[config.mk]
export PLATFORM = ihp-sg13g2
export DESIGN_NAME = input_arguments
export DESIGN_NICKNAME = d
export VERILOG_FILES = /design/src/rtl/input_arguments.sv
export SDC_FILE = /design/constraint.sdc
export NUM_CORES = 1
export LEC_CHECK = 0
export ABC_CLOCK_PERIOD_IN_PS = 2950
export BUFFER_PORTS_ARGS = -buffer_cell sg13g2_buf_2
export CAP_MARGIN = 30
export CORE_UTILIZATION = 55
export DETAILED_ROUTE_END_ITERATION = 6
export PLACE_DENSITY = 0.76
export SYNTH_ARGS = -nofsm -noshare
export SYNTH_HDL_FRONTEND = slang
export SYNTH_SLANG_ARGS = --single-unit
[constraint.sdc]
create_clock -name clk -period 2.95 [get_ports clk]
set_input_delay 0.59 -clock clk [delete_from_list [all_inputs] [get_ports clk]]
set_output_delay 0.59 -clock clk [all_outputs]
set_load 0.01 [all_outputs]
[src/rtl/input_arguments.sv]
// -----------------------------------------------------------------------------
// input_arguments
// Run-configuration front end for the split L1 cache model. Consumes a byte
// stream of plusargs ("+MODE=<dec> +FILE=<hex>", terminated by 0x00) and holds
// the parsed values on two static outputs.
//
// Ports
//   clk        in   1           single clock, rising edge
//   rst_n      in   1           synchronous, active-low reset
//   char_valid in   1           char_data is valid this cycle
//   char_data  in   8           ASCII argument character
//   char_ready out  1           parser accepts a char (low only once done)
//   file       out  DATA_WIDTH  trace-file descriptor, 0 = no file
//   mode       out  DATA_WIDTH  run mode / verbosity
//   args_done  out  1           sticky, set once the terminator is accepted
//   args_error out  1           sticky, set on any malformed token
// -----------------------------------------------------------------------------
module input_arguments #(
  parameter int                    DATA_WIDTH   = 32,
  parameter logic [DATA_WIDTH-1:0] DEFAULT_MODE = {DATA_WIDTH{1'b0}},
  parameter logic [DATA_WIDTH-1:0] DEFAULT_FILE = {DATA_WIDTH{1'b0}},
  parameter int                    MAX_KEY_LEN  = 8
) (
  input  logic                  clk,
  input  logic                  rst_n,
  input  logic                  char_valid,
  input  logic [7:0]            char_data,
  output logic                  char_ready,
  output logic [DATA_WIDTH-1:0] file,
  output logic [DATA_WIDTH-1:0] mode,
  output logic                  args_done,
  output logic                  args_error
);

  localparam int KEY_W = MAX_KEY_LEN * 8;
  localparam int LEN_W = $clog2(MAX_KEY_LEN + 2);
  // Key length saturates one past the buffer size so an overlong key never
  // aliases onto a short one.
  localparam logic [LEN_W-1:0] LEN_SAT = LEN_W'(MAX_KEY_LEN + 1);
  localparam logic [LEN_W-1:0] LEN_4   = LEN_W'(4);

  localparam logic [31:0] KEY_MODE = 32'h4D4F4445; // "MODE"
  localparam logic [31:0] KEY_FILE = 32'h46494C45; // "FILE"

  typedef enum logic [2:0] {
    ST_SEP  = 3'd0,
    ST_KEY  = 3'd1,
    ST_VAL  = 3'd2,
    ST_SKIP = 3'd3,
    ST_DONE = 3'd4
  } state_t;

  state_t                state_r;
  logic [KEY_W-1:0]      key_buf_r;
  logic [LEN_W-1:0]      key_len_r;
  logic [DATA_WIDTH-1:0] acc_r;
  logic                  is_hex_r;
  logic                  has_digit_r;
  logic [DATA_WIDTH-1:0] file_r;
  logic [DATA_WIDTH-1:0] mode_r;
  logic                  done_r;
  logic                  error_r;
  logic                  ready_r;

  logic                  xfer_s;
  logic                  is_sep_s;
  logic                  is_nul_s;
  logic                  is_plus_s;
  logic                  is_eq_s;
  logic [4:0]            dec_s;
  logic [4:0]            hex_s;
  logic                  digit_ok_s;
  logic [3:0]            digit_s;
  logic [DATA_WIDTH-1:0] acc_next_s;
  logic                  key_is_mode_s;
  logic                  key_is_file_s;

  // Whitespace that separates tokens.
  function automatic logic is_sep(input logic [7:0] c);
    return (c == 8'h20) || (c == 8'h09) || (c == 8'h0A) || (c == 8'h0D);
  endfunction

  // Decimal digit decode: {valid, value}.
  function automatic logic [4:0] dec_digit(input logic [7:0] c);
    if ((c >= 8'h30) && (c <= 8'h39)) begin
      return {1'b1, c[3:0]};
    end else begin
      return 5'b0_0000;
    end
  endfunction

  // Hex digit decode, both letter cases: {valid, value}. Letters a-f / A-F
  // have low nibble 1..6, so adding 9 yields 10..15.
  function automatic logic [4:0] hex_digit(input logic [7:0] c);
    if ((c >= 8'h30) && (c <= 8'h39)) begin
      return {1'b1, c[3:0]};
    end else if (((c >= 8'h61) && (c <= 8'h66)) || ((c >= 8'h41) && (c <= 8'h46))) begin
      return {1'b1, c[3:0] + 4'd9};
    end else begin
      return 5'b0_0000;
    end
  endfunction

  // Character classification and next accumulator value.
  always_comb begin
    xfer_s     = char_valid & ready_r;
    is_sep_s   = is_sep(char_data);
    is_nul_s   = (char_data == 8'h00);
    is_plus_s  = (char_data == 8'h2B);
    is_eq_s    = (char_data == 8'h3D);
    dec_s      = dec_digit(char_data);
    hex_s      = hex_digit(char_data);
    digit_ok_s = 1'b0;
    digit_s    = 4'h0;
    acc_next_s = acc_r;
    if (is_hex_r) begin
      digit_ok_s = hex_s[4];
      digit_s    = hex_s[3:0];
      acc_next_s = {acc_r[DATA_WIDTH-5:0], digit_s};
    end else begin
      digit_ok_s = dec_s[4];
      digit_s    = dec_s[3:0];
      // acc*10 as (acc<<3)+(acc<<1); truncation gives modulo 2^DATA_WIDTH.
      acc_next_s = (acc_r << 3) + (acc_r << 1) + {{(DATA_WIDTH-4){1'b0}}, digit_s};
    end
    key_is_mode_s = (key_len_r == LEN_4) && (key_buf_r[31:0] == KEY_MODE);
    key_is_file_s = (key_len_r == LEN_4) && (key_buf_r[31:0] == KEY_FILE);
  end

  // Parser FSM with registered outputs.
  always_ff @(posedge clk) begin
    if (!rst_n) begin
      state_r     <= ST_SEP;
      key_buf_r   <= {KEY_W{1'b0}};
      key_len_r   <= {LEN_W{1'b0}};
      acc_r       <= {DATA_WIDTH{1'b0}};
      is_hex_r    <= 1'b0;
      has_digit_r <= 1'b0;
      file_r      <= DEFAULT_FILE;
      mode_r      <= DEFAULT_MODE;
      done_r      <= 1'b0;
      error_r     <= 1'b0;
      ready_r     <= 1'b1;
    end else if (xfer_s) begin
      case (state_r)
        ST_SEP: begin
          if (is_sep_s) begin
            state_r <= ST_SEP;
          end else if (is_plus_s) begin
            state_r   <= ST_KEY;
            key_buf_r <= {KEY_W{1'b0}};
            key_len_r <= {LEN_W{1'b0}};
          end else if (is_nul_s) begin
            state_r <= ST_DONE;
            done_r  <= 1'b1;
            ready_r <= 1'b0;
          end else begin
            error_r <= 1'b1;
            state_r <= ST_SKIP;
          end
        end
        ST_KEY: begin
          if (is_eq_s) begin
            acc_r       <= {DATA_WIDTH{1'b0}};
            has_digit_r <= 1'b0;
            if (key_is_mode_s) begin
              is_hex_r <= 1'b0;
              state_r  <= ST_VAL;
            end else if (key_is_file_s) begin
              is_hex_r <= 1'b1;
              state_r  <= ST_VAL;
            end else begin
              error_r <= 1'b1;
              state_r <= ST_SKIP;
            end
          end else if (is_sep_s) begin
            error_r <= 1'b1;
            state_r <= ST_SEP;
          end else if (is_nul_s) begin
            error_r <= 1'b1;
            state_r <= ST_DONE;
            done_r  <= 1'b1;
            ready_r <= 1'b0;
          end else begin
            key_buf_r <= {key_buf_r[KEY_W-9:0], char_data};
            if (key_len_r != LEN_SAT) begin
              key_len_r <= key_len_r + {{(LEN_W-1){1'b0}}, 1'b1};
            end
          end
        end
        ST_VAL: begin
          if (digit_ok_s) begin
            acc_r       <= acc_next_s;
            has_digit_r <= 1'b1;
          end else if (is_sep_s || is_nul_s) begin
            if (has_digit_r) begin
              if (is_hex_r) begin
                file_r <= acc_r;
              end else begin
                mode_r <= acc_r;
              end
            end else begin
              error_r <= 1'b1;
            end
            if (is_nul_s) begin
              state_r <= ST_DONE;
              done_r  <= 1'b1;
              ready_r <= 1'b0;
            end else begin
              state_r <= ST_SEP;
            end
          end else begin
            error_r <= 1'b1;
            state_r <= ST_SKIP;
          end
        end
        ST_SKIP: begin
          if (is_sep_s) begin
            state_r <= ST_SEP;
          end else if (is_nul_s) begin
            state_r <= ST_DONE;
            done_r  <= 1'b1;
            ready_r <= 1'b0;
          end else begin
            state_r <= ST_SKIP;
          end
        end
        ST_DONE: begin
          state_r <= ST_DONE;
        end
        default: begin
          state_r <= ST_SEP;
        end
      endcase
    end
  end

  assign char_ready = ready_r;
  assign file       = file_r;
  assign mode       = mode_r;
  assign args_done  = done_r;
  assign args_error = error_r;

endmodule

==> results.tsv, run 1 <==
stage	metric	value	unit
status	status	finished, violations left	
status	failing checks	max-fanout violations	
logic_synthesis	ranking of synthesized cells by area	dfrbpq_1 (35%), o21ai_1 (9.2%), a21oi_1 (8.6%)	
setup_path	Setup crit end kind	flop	
timing	fin. max-slew vios	0	
die	Site Rows	49	
logic_synthesis	Main synth FF type	dfrbpq_1	
clock_network	CTS tree	done	
routing	drt total wl	45270	um
logic_synthesis	synth unique cells	33	
grt	largest net degree at the start of global routing	17	
clock_network	Clk Tree Root Cell	buf_8	
setup_path	CP arrival	2.96	ns
setup_path	critical path, cell by cell	buf_1 -> xor2_1 -> and3_1 -> a221oi_1 -> buf_1 -> nor3_1 -> nand4_1 -> o21ai_1 -> a21oi_2 -> a221oi_1 -> a221oi_1 -> mux2_1 -> a21o_1	
place	dpl cell area	21550	um^2
setup_path	crit-path max FO	6	
grt	Tot GR Track Use	11.77	%
setup_path	CP required	3.20	ns
logic_synthesis	count leader, synth	nand2_1	
setup_path	Worst setup SP type	flop	
logic_synthesis	top cell type's share of synthesized area	34.50	%
power_and_ir_drop	VDD IR max	3.857	mV
setup_path	Buf/Inv on CP	2	
place	Port Buffers	77	
timing	crit path time final	2.702	ns
cells_and_area	register area	6858	um^2
timing	Final Setup Violations	0	
flow_run	Max Cap Viol	0	
clock_network	H-tree depth	5	
grt	initial antenna violation count	0	
power_and_ir_drop	Design Power	5109	uW
die	Core Box Area	35120	um^2
cells_and_area	fillers	1886	
logic_synthesis	flops & latches, synth	140	
cells_and_area	Layout Utilization	65.91	%
routing	drc violations	0	
routing	DRT Pass-1 Iters	5	
die	I/O pin cnt	78	
power_and_ir_drop	Pwr Density	220.7	nW/um^2
setup_path	critical path's largest stage delay	0.34	ns
clock_network	hold_buf cts	0	
setup_path	worst r2r src	acc_r[13]	
place	post-DP HPWL	35070	um
cells_and_area	Layout Area Growth over Synthesis	16.43	%
cells_and_area	Ant. Diodes	0	
timing	Hold Fails Final Rpt	0	
timing	Worst-Margin Slew	0.4358	ns
power_and_ir_drop	Leakage Power	0.8486	uW
logic_synthesis	sequential area share after synthesis	34.50	%
timing	FMAX	370.1	MHz
worst_hold_path	Hold WC Path Type	reg -> reg	
logic_synthesis	Mapped Cells	1561	
cells_and_area	Design Area, Final	23140	um^2
grt	first-pass GRT wire length	72700	um
setup_path	Slowest-stage cell, CP	a221oi_1	
clock_network	Clock Path Buffers	3	
grt	total gr overflow	0	
timing	RSZ-0062 raised after global routing	false	
cells_and_area	Multi-input gate area	11300	um^2
worst_hold_path	number of cells on the worst hold path	2	
die	tap cells	0	
worst_hold_path	Hold Path End	args_done	
die	die height	225.1	um
clock_network	worst skew pair latency	0.37	ns
setup_path	R2R Setup Slk	0.25	ns
clock_network	post-cts resize count	0	
clock_network	CTS Sinks	140	
cells_and_area	share of cells above drive strength 1	7.224	%
routing	DR iter-0 viols	890	
worst_hold_path	Hold Crit Start	args_done	
routing	DR WL/cell	24.41	um
timing	final worst path period share	91.59	%
setup_path	cell repeated most along the worst path	a221oi_1	
setup_path	reg2reg path depth	13	
timing	Final Skew	0.01447	ns
setup_path	Crit Path Class	reg -> reg	
routing	Post-DRT Antenna Nets	0	
logic_synthesis	Netlist Area Pre-Place	19880	um^2
die	starting density of the core	56.61	%
setup_path	Top Family by Delay on Critical Path	compound AO/OA/AOI/OAI gates	
clock_network	clock-pin slew on the worst setup and hold paths	0.03	ns
logic_synthesis	leading area contributor after synthesis	dfrbpq_1	
logic_synthesis	Avg Inst Size Synth	12.73	um^2
logic_synthesis	yosys warns	1	
cells_and_area	Layout Nets	1856	
timing	Max-slew headroom	82.62	%
grt	vias in the first global route	11441	
die	width of the chip	225.1	um
routing	Via density	6.346	
clock_network	CTS buffer count	49	
logic_synthesis	synth cell count leaders	nand2_1 (215), o21ai_1 (202), a21oi_1 (188), dfrbpq_1 (140), buf_1 (133)	
place	RePlAce Congestion	0.5088	
routing	via count	11772	
timing	max-fanout violation count	1	
die	die area	50670	um^2
clock_network	post-CTS repair timing setup buffer count	0	
setup_path	Reg-to-Reg End	acc_r[30]	
flip-flops by register name, summed over array words and instances, names as in the netlist:
signal and flops:
mode 32, acc_r 32, state_r 3, key_len_r 4
has_digit_r 1, file 32, is_hex_r 1, args_error 1
key_buf_r 32, args_done 1, char_ready 1
how the worst max path moves through the flow:
stage	cells after the start	endpoint	slack [ns]	from
detailed placement	12	acc_r[30]	-0.09	char_data[5]
CTS	12	acc_r[30]	0.24	acc_r[3]
global route	13	acc_r[28]	0.09	acc_r[13]
floorplan	14	acc_r[30]	0.48	char_data[4]
finish	13	acc_r[30]	0.25	acc_r[13]
global placement	12	acc_r[30]	0.06	char_data[4]
worst reg2reg max path, stage delays in order (launching register included):
cell,delay (ns)
dfrbpq_1,0.24
buf_1,0.16
xor2_1,0.24
and3_1,0.17
a221oi_1,0.15
buf_1,0.14
nor3_1,0.14
nand4_1,0.13
o21ai_1,0.24
a21oi_2,0.13
a221oi_1,0.34
a221oi_1,0.23
mux2_1,0.17
a21o_1,0.12
cells by family after synthesis:
logic type / synth area share (%)
mux: 1.278
buf+inv: 8.599
compound gates: 24.01
flops: 34.50
simple gates: 27.34
xor+xnor: 4.235
other cells: 0.03651
per-stage QoR:
stage / worst slack (ns) / instances / TNS (ns) / hold WS, ns
2_1_floorplan: 0.4837 / 1700 / 0 / 0.2730
3_3_place_gp: 0.06498 / 1791 / 0 / 0.2720
3_5_place_dp: -0.08614 / 1791 / -0.1528 / 0.2762
4_1_cts: 0.2359 / 1852 / 0 / 0.2834
5_1_grt: 0.08731 / 1855 / 0 / 0.3028
6_report: 0.2480 / 1855 / 0 / 0.2845
routing by layer:
layer   part of all wire, %  up-vias  wire [um]  track usage (%)
Metal1                    -     5956          -                -
Metal2                   50     5395      22740            29.26
Metal3                   45      415      20250            18.57
Metal4                  5.0        6       2246           0.3971
Metal5                0.086        -         39                0
final cells by class:
cell class | instances | share of cell area, %
timing repair buffer | 272 | 9.180
clock inverter | 12 | 0.2822
sequential | 140 | 29.63
inverter | 50 | 1.176
tie | 140 | 4.390
clock buffer | 49 | 6.499
multi-input combinational | 1192 | 48.84
where the power goes:
part / total [uW] / internal [uW] / switching (uW)
logic: 169 / 42.9 / 125
clock network: 2350 / 1620 / 730
registers: 2590 / 2580 / 7.74
total: 5110 / 4240 / 863
cell usage in the layout (no fill, tap or decap):
master,synthesis,layout
buf_4,9,1
tiehi,1,140
nand4_1,24,24
nor4_1,16,16
or4_1,6,6
nor3_1,46,46
nand2b_1,29,29
a221oi_1,31,31
nand2_1,215,215
xor2_1,29,29
inv_1,50,62
a21o_1,27,27
buf_8,1,33
nand3_1,84,84
nor2b_1,26,26
nor2_2,2,2
o21ai_1,202,202
xnor2_1,29,29
buf_2,35,79
and4_1,4,4
a21oi_1,188,188
dfrbpq_1,140,140
and2_1,37,37
a22oi_1,38,38
buf_1,133,192
mux2_1,14,14
nand3b_1,11,11
or3_1,10,10
and3_1,14,14
or2_2,1,1
a21oi_2,2,2
buf_16,0,16
nor2_1,93,93
or2_1,14,14
No activity file was read; power rests on OpenSTA's default activity.
==> run 2: changes to the inputs <==
--- a/config.mk
+++ b/config.mk
@@ -7,9 +7,10 @@
 export LEC_CHECK = 0
 export ABC_CLOCK_PERIOD_IN_PS = 2950
 export BUFFER_PORTS_ARGS = -buffer_cell sg13g2_buf_2
-export CAP_MARGIN = 30
+export CAP_MARGIN = 40
 export CORE_UTILIZATION = 55
 export DETAILED_ROUTE_END_ITERATION = 6
+export GPL_TIMING_DRIVEN = 0
 export PLACE_DENSITY = 0.76
 export SYNTH_ARGS = -nofsm -noshare
 export SYNTH_HDL_FRONTEND = slang
==> results.tsv, run 2 (synthesized netlist as in run 1, its figures left out) <==
stage	metric	value	unit	change
routing	wire length on Metal2	26570	um	+17%
place	pre-CTS setup slack	-0.1175	ns	-0.03141 ns
die	starting density of the core	56.61	%	unchanged
grt	initial antenna violation count	0		unchanged
timing	worst hold margin	0.2831	ns	-0.001370 ns
cells_and_area	Layout Area Growth over Synthesis	21.52	%	
routing	Via density	6.524		+2.8%
cells_and_area	Ant. Diodes	0		unchanged
status	status	finished, violations left		
die	Core Box Area	35120	um^2	unchanged
clock_network	worst skew pair latency	0.38	ns	about the same
flow_run	Max Cap Viol	0		unchanged
cells_and_area	commonest cells after routing, fill and taps aside	buf_1 (265), nand2_1 (215), o21ai_1 (202), a21oi_1 (188)		
cells_and_area	Layout Nets	1974		+6.4%
setup_path	crit-path max FO	8		+2
place	post-DP HPWL	43740	um	+25%
grt	Tot GR Track Use	14.33	%	+2.6 points
power_and_ir_drop	VDD IR max	8.937	mV	+130%
setup_path	CP required	3.20	ns	about the same
routing	DR WL/cell	28.15	um	+15%
setup_path	Setup crit end kind	flop		
die	width of the chip	225.1	um	unchanged
routing	Post-DRT Antenna Nets	0		unchanged
grt	total gr overflow	0		unchanged
routing	DRT Pass-1 Iters	6		+1
cells_and_area	Non-Filler Instances	1973		+6.4%
setup_path	Crit Path Class	in -> reg		
routing	drt total wl	55540	um	+23%
routing	DR iter-0 viols	1013		+14%
routing	Metal4 wire len	5447	um	+140%
power_and_ir_drop	Sequential Power Share	50.2	%	-0.5 points
place	Port Buffers	74		-3.9%
clock_network	H-tree depth	5		unchanged
grt	first-pass GRT wire length	84710	um	+17%
routing	via count	12871		+9.3%
routing	drc violations	0		unchanged
die	die area	50670	um^2	unchanged
clock_network	hold_buf cts	0		unchanged
timing	Max-slew headroom	85.38	%	+2.8 points
setup_path	Worst setup SP type	input port		
clock_network	clock-pin slew on the worst setup and hold paths	0.03	ns	about the same
cells_and_area	fillers	1882		-0.21%
power_and_ir_drop	Leakage Power	0.7860	uW	-7.4%
clock_network	Clock Path Buffers	3		unchanged
power_and_ir_drop	Switching Fraction	17.42	%	+0.52 points
power_and_ir_drop	Pwr Density	213.3	nW/um^2	-3.4%
timing	max-fanout violation count	1		unchanged
clock_network	CTS Sinks	140		unchanged
place	dpl cells	1904		+6.3%
timing	FMAX	354.5	MHz	-4.2%
power_and_ir_drop	combinational power share	3.8	%	+0.5 points
grt	largest net degree at the start of global routing	17		unchanged
timing	Worst-Margin Slew	0.3667	ns	-0.06908 ns
clock_network	CTS tree	done		
timing	Final Skew	0.01570	ns	+0.001224 ns
power_and_ir_drop	Design Power	5153	uW	+0.88%
cells_and_area	share of cells above drive strength 1	9.174	%	+2.0 points
power_and_ir_drop	Clock Power Share	46.0	%	about the same
die	tap cells	0		unchanged
die	Site Rows	49		unchanged
timing	Hold Fails Final Rpt	0		unchanged
worst_hold_path	Hold WC Path Type	reg -> reg		
timing	final worst path period share	95.63	%	+4.0 points
clock_network	Clk Tree Root Cell	buf_8		
die	I/O pin cnt	78		unchanged
timing	setup ws final	0.1289	ns	-0.1190 ns
status	failing checks	max-fanout violations		
die	die height	225.1	um	unchanged
setup_path	CP arrival	3.07	ns	+0.11 ns
timing	crit path time final	2.821	ns	+0.1190 ns
place	RePlAce Congestion	0.5121		+0.65%
cells_and_area	commonest non-fill, non-tap cell in the layout	buf_1		
routing	Metal3 WL	23290	um	+15%
timing	fin. max-slew vios	0		unchanged
grt	vias in the first global route	12296		+7.5%
timing	Final Setup Violations	0		unchanged
power_and_ir_drop	Power Internal	4255	uW	+0.25%
clock_network	CTS buffer count	49		unchanged
power_and_ir_drop	P_sw	897.5	uW	+4.0%
==> run 2: cell count changes in the layout (fill, tap and decap cells not counted) <==
cell	previous run	this run
buf_1	192	265
buf_2	79	114
buf_4	1	10
buf_8	33	34
nor2_1	93	92
nor2_2	2	3
nor3_1	46	45
nor3_2	0	1
==> run 2: layout make-up <==
| type | count | area, um^2 | area share, % |
|---|---|---|---|
| inverters | 50 | 272.2 | 1.127 |
| multi-input cells | 1192 | 11310 | 46.84 |
| plain buffers | 178 | 1437 | 5.949 |
| repair buffers | 212 | 1689 | 6.993 |
| clock inverters | 12 | 65.32 | 0.2704 |
| clock buffers | 49 | 1504 | 6.227 |
| flip-flops and latches | 140 | 6858 | 28.39 |
| tie cells | 140 | 1016 | 4.206 |
==> run 2: path summary, 6_finish.rpt <==
path               end         start  slack [ns]  cells after the start
max          acc_r[30]  char_data[2]        0.13                     15
min          args_done     args_done        0.28                      2
max reg2reg  acc_r[30]      acc_r[3]        0.15                     15
min reg2reg  args_done     args_done        0.28                      2
==> run 2: power groups by stage <==
stage               registers (uW)  logic [uW]  clock network (uW)
floorplan                     2610         122                   0
global placement              2610         167                   0
detailed placement            2610         191                   0
CTS                           2590         192                2380
global route                  2580         219                2480
finish                        2590         198                2370
==> run 2: per-stage QoR <==
stage               area, um^2  setup TNS (ns)  util, %
floorplan                20890               0        -
global placement         21560         -0.1277    61.39
detailed placement       22500          -1.211    64.08
CTS                      24070               0    68.55
global route             24160       -0.009573    68.79
finish                   24160               0    68.79
==> run 2: worst max-delay path, cell delays in order <==
cell and delay (ns):
buf_2 0.07, buf_1 0.15, nor2_2 0.12, and4_1 0.17, buf_2 0.10, mux2_1 0.16, a221oi_1 0.32, nor2_1 0.19
o21ai_1 0.31, a21oi_2 0.15, a221oi_1 0.15, buf_2 0.13, a221oi_1 0.14, mux2_1 0.19, a21o_1 0.11
==> run 2: repair_timing <==
| item | 4_1_cts | 5_1_grt |
|---|---|---|
| gates resized for setup | 0 | 3 |
| hold endpoints to repair | 0 | 0 |
| endpoints found under the setup margin | 0 | 6 |
| setup buffers | 0 | 8 |
==> run 2: routing by layer <==
metal	up-vias	GRT usage, %	share of wire [%]
Metal1	6198	-	-
Metal2	5928	36.01	48
Metal4	25	1.139	9.8
Metal5	-	0.03416	0.42
Metal3	720	21.77	42
==> run 3: changes to the inputs <==
--- a/config.mk
+++ b/config.mk
@@ -8,10 +8,12 @@
 export ABC_CLOCK_PERIOD_IN_PS = 2950
 export BUFFER_PORTS_ARGS = -buffer_cell sg13g2_buf_2
 export CAP_MARGIN = 40
-export CORE_UTILIZATION = 55
+export CELL_PAD_IN_SITES_DETAIL_PLACEMENT = 1
+export CELL_PAD_IN_SITES_GLOBAL_PLACEMENT = 1
+export CORE_UTILIZATION = 48
 export DETAILED_ROUTE_END_ITERATION = 6
 export GPL_TIMING_DRIVEN = 0
-export PLACE_DENSITY = 0.76
+export PLACE_DENSITY = 0.85
 export SYNTH_ARGS = -nofsm -noshare
 export SYNTH_HDL_FRONTEND = slang
 export SYNTH_SLANG_ARGS = --single-unit
==> results.tsv, run 3 (synthesized netlist as in run 1, its figures left out) <==
stage	metric	value	unit	change
status	status	finished, violations left		
status	failing checks	max-fanout violations		
timing	FMAX	350.1	MHz	-1.2%
routing	top layer used by detailed routing	Metal5		
clock_network	clock-pin slew on the worst setup and hold paths	0.03	ns	about the same
setup_path	Reg-to-Reg End	acc_r[31]		
clock_network	H-tree depth	5		unchanged
flow_run	Max Cap Viol	0		unchanged
timing	fin. max-slew vios	0		unchanged
routing	Post-DRT Antenna Nets	0		unchanged
die	die height	238.5	um	+6.0%
clock_network	Clk Tree Root Cell	buf_8		
die	starting density of the core	48.87	%	-7.7 points
setup_path	CP required	3.17	ns	-0.03 ns
setup_path	Buf/Inv on CP	7		+3
grt	vias in the first global route	13099		+6.5%
place	post-DP HPWL	49880	um	+14%
timing	Final Skew	0.008560	ns	-0.007135 ns
setup_path	Worst setup SP type	flop		
grt	initial antenna violation count	0		unchanged
place	dpl cell area	22500	um^2	unchanged
setup_path	Top Family by Delay on Critical Path	buffers and inverters		
routing	Via density	6.606		+1.3%
setup_path	Slowest-stage cell, CP	buf_1		
place	RePlAce Congestion	0.4978		-2.8%
setup_path	crit-path max FO	8		unchanged
power_and_ir_drop	Pwr Density	213.6	nW/um^2	+0.13%
cells_and_area	share of cells above drive strength 1	9.752	%	+0.58 points
timing	Final Setup Violations	0		unchanged
timing	worst hold margin	0.2916	ns	+0.008436 ns
die	width of the chip	238.5	um	+6.0%
clock_network	hold_buf cts	0		unchanged
power_and_ir_drop	Leakage Power	0.9127	uW	+16%
routing	drc violations	0		unchanged
routing	DR iter-0 viols	1052		+3.8%
grt	total gr overflow	0		unchanged
grt	Tot GR Track Use	14.69	%	+0.36 points
cells_and_area	Layout Nets	1980		+0.30%
routing	drt total wl	64100	um	+15%
worst_hold_path	Hold Path End	args_done		
setup_path	Crit Path Class	reg -> reg		
timing	final worst path period share	96.83	%	+1.2 points
die	die area	56880	um^2	+12%
worst_hold_path	number of cells on the worst hold path	2		unchanged
place	pre-CTS setup slack	-0.2387	ns	-0.1211 ns
timing	Hold Fails Final Rpt	0		unchanged
worst_hold_path	Hold WC Path Type	reg -> reg		
clock_network	CTS buffer count	49		unchanged
routing	wire length on Metal2	31920	um	+20%
cells_and_area	Layout Area Growth over Synthesis	21.99	%	
setup_path	CP arrival	3.08	ns	about the same
clock_network	worst skew pair latency	0.37	ns	about the same
die	Site Rows	53		+8.2%
setup_path	reg2reg path depth	18		+3
setup_path	Setup crit end kind	flop		
cells_and_area	Ant. Diodes	0		unchanged
setup_path	critical path, cell by cell	buf_2 -> buf_2 -> buf_1 -> buf_2 -> buf_1 -> and3_1 -> o21ai_1 -> a22oi_1 -> o21ai_1 -> buf_2 -> nor4_1 -> a221oi_1 -> buf_2 -> a21oi_1 -> nor3_2 -> o21ai_1 -> xnor2_1 -> o21ai_1		
routing	Metal4 wire len	5273	um	-3.2%
timing	setup ws final	0.09349	ns	-0.03545 ns
routing	DR WL/cell	32.39	um	+15%
grt	first-pass GRT wire length	97110	um	+15%
power_and_ir_drop	VDD IR max	6.499	mV	-27%
grt	largest net degree at the start of global routing	17		unchanged
routing	via count	13073		+1.6%
place	Port Buffers	74		unchanged
worst_hold_path	Hold Crit Start	args_done		
clock_network	CTS Sinks	140		unchanged
routing	DRT Pass-1 Iters	5		-1
clock_network	CTS tree	done		
setup_path	cell repeated most along the worst path	buf_2		
cells_and_area	commonest non-fill, non-tap cell in the layout	buf_1		
timing	Max-slew headroom	85.72	%	+0.35 points
cells_and_area	commonest cells after routing, fill and taps aside	buf_1 (262), nand2_1 (215), o21ai_1 (202), a21oi_1 (188)		
die	tap cells	0		unchanged
routing	Metal3 WL	26850	um	+15%
setup_path	R2R Setup Slk	0.09	ns	-0.06 ns
timing	crit path time final	2.857	ns	+0.03545 ns
setup_path	critical path's largest stage delay	0.23	ns	-0.09 ns
timing	max-fanout violation count	1		unchanged
cells_and_area	Design Area, Final	24250	um^2	+0.38%
timing	Worst-Margin Slew	0.3580	ns	-0.008719 ns
setup_path	worst r2r src	acc_r[10]		
die	Core Box Area	40680	um^2	+16%
clock_network	Clock Path Buffers	3		unchanged
die	I/O pin cnt	78		unchanged
## run 3: worst min-delay path, stage by stage (launching register included)
cell and delay, ns:
dfrbpq_1 0.18, a21oi_1 0.05, nor2_1 0.03
## run 3: final cells by class
cell class / instances / area [um^2]
buffer: 178 / 1437
clock buffer: 49 / 1504
clock inverter: 12 / 65.32
fill: 3050 / 16430
inverter: 50 / 272.2
multi-input combinational: 1192 / 11340
sequential: 140 / 6858
tie: 140 / 1016
timing repair buffer: 218 / 1760
## run 3: report_power, final
| part | internal, uW | total (uW) | switching (uW) |
|---|---|---|---|
| Combinational | 53.2 | 208 | 154 |
| Sequential | 2580 | 2590 | 3.56 |
| Clock | 1620 | 2390 | 766 |
## run 3: what timing repair did
action,4_1_cts,5_1_grt
resized for setup,0,11
pin swaps,2,7
setup endpoints to repair,2,18
setup buffers,2,12
## run 3: worst max path at each step
stage / from / endpoint / slack, ns / cells after the start
after floorplan: char_data[4] / acc_r[30] / 0.48 / 14
after detailed placement: char_data[1] / acc_r[29] / -0.24 / 18
final: acc_r[10] / acc_r[31] / 0.09 / 18
after global routing: acc_r[10] / acc_r[31] / -0.02 / 18
after global placement: char_data[5] / acc_r[30] / -0.17 / 15
after CTS: acc_r[5] / acc_r[31] / 0.004 / 16
## run 3: layer usage
metal   global-route usage, %  vias to the layer above
Metal4                 0.9035                       16
Metal3                  21.76                      658
Metal5                      0                        -
Metal1                      -                     6199
Metal2                  37.96                     6200
## run 3: stage by stage
stage | instances | total power [uW] | TNS (ns) | utilization, %
6_report | 1979 | 5180 | 0 | 59.61
3_5_place_dp | 1904 | 2806 | -2.890 | 55.32
3_3_place_gp | 1774 | 2780 | -0.3798 | 53.00
5_1_grt | 1979 | 5299 | -0.02247 | 59.61
2_1_floorplan | 1700 | 2730 | 0 | -
4_1_cts | 1967 | 5181 | 0 | 59.22
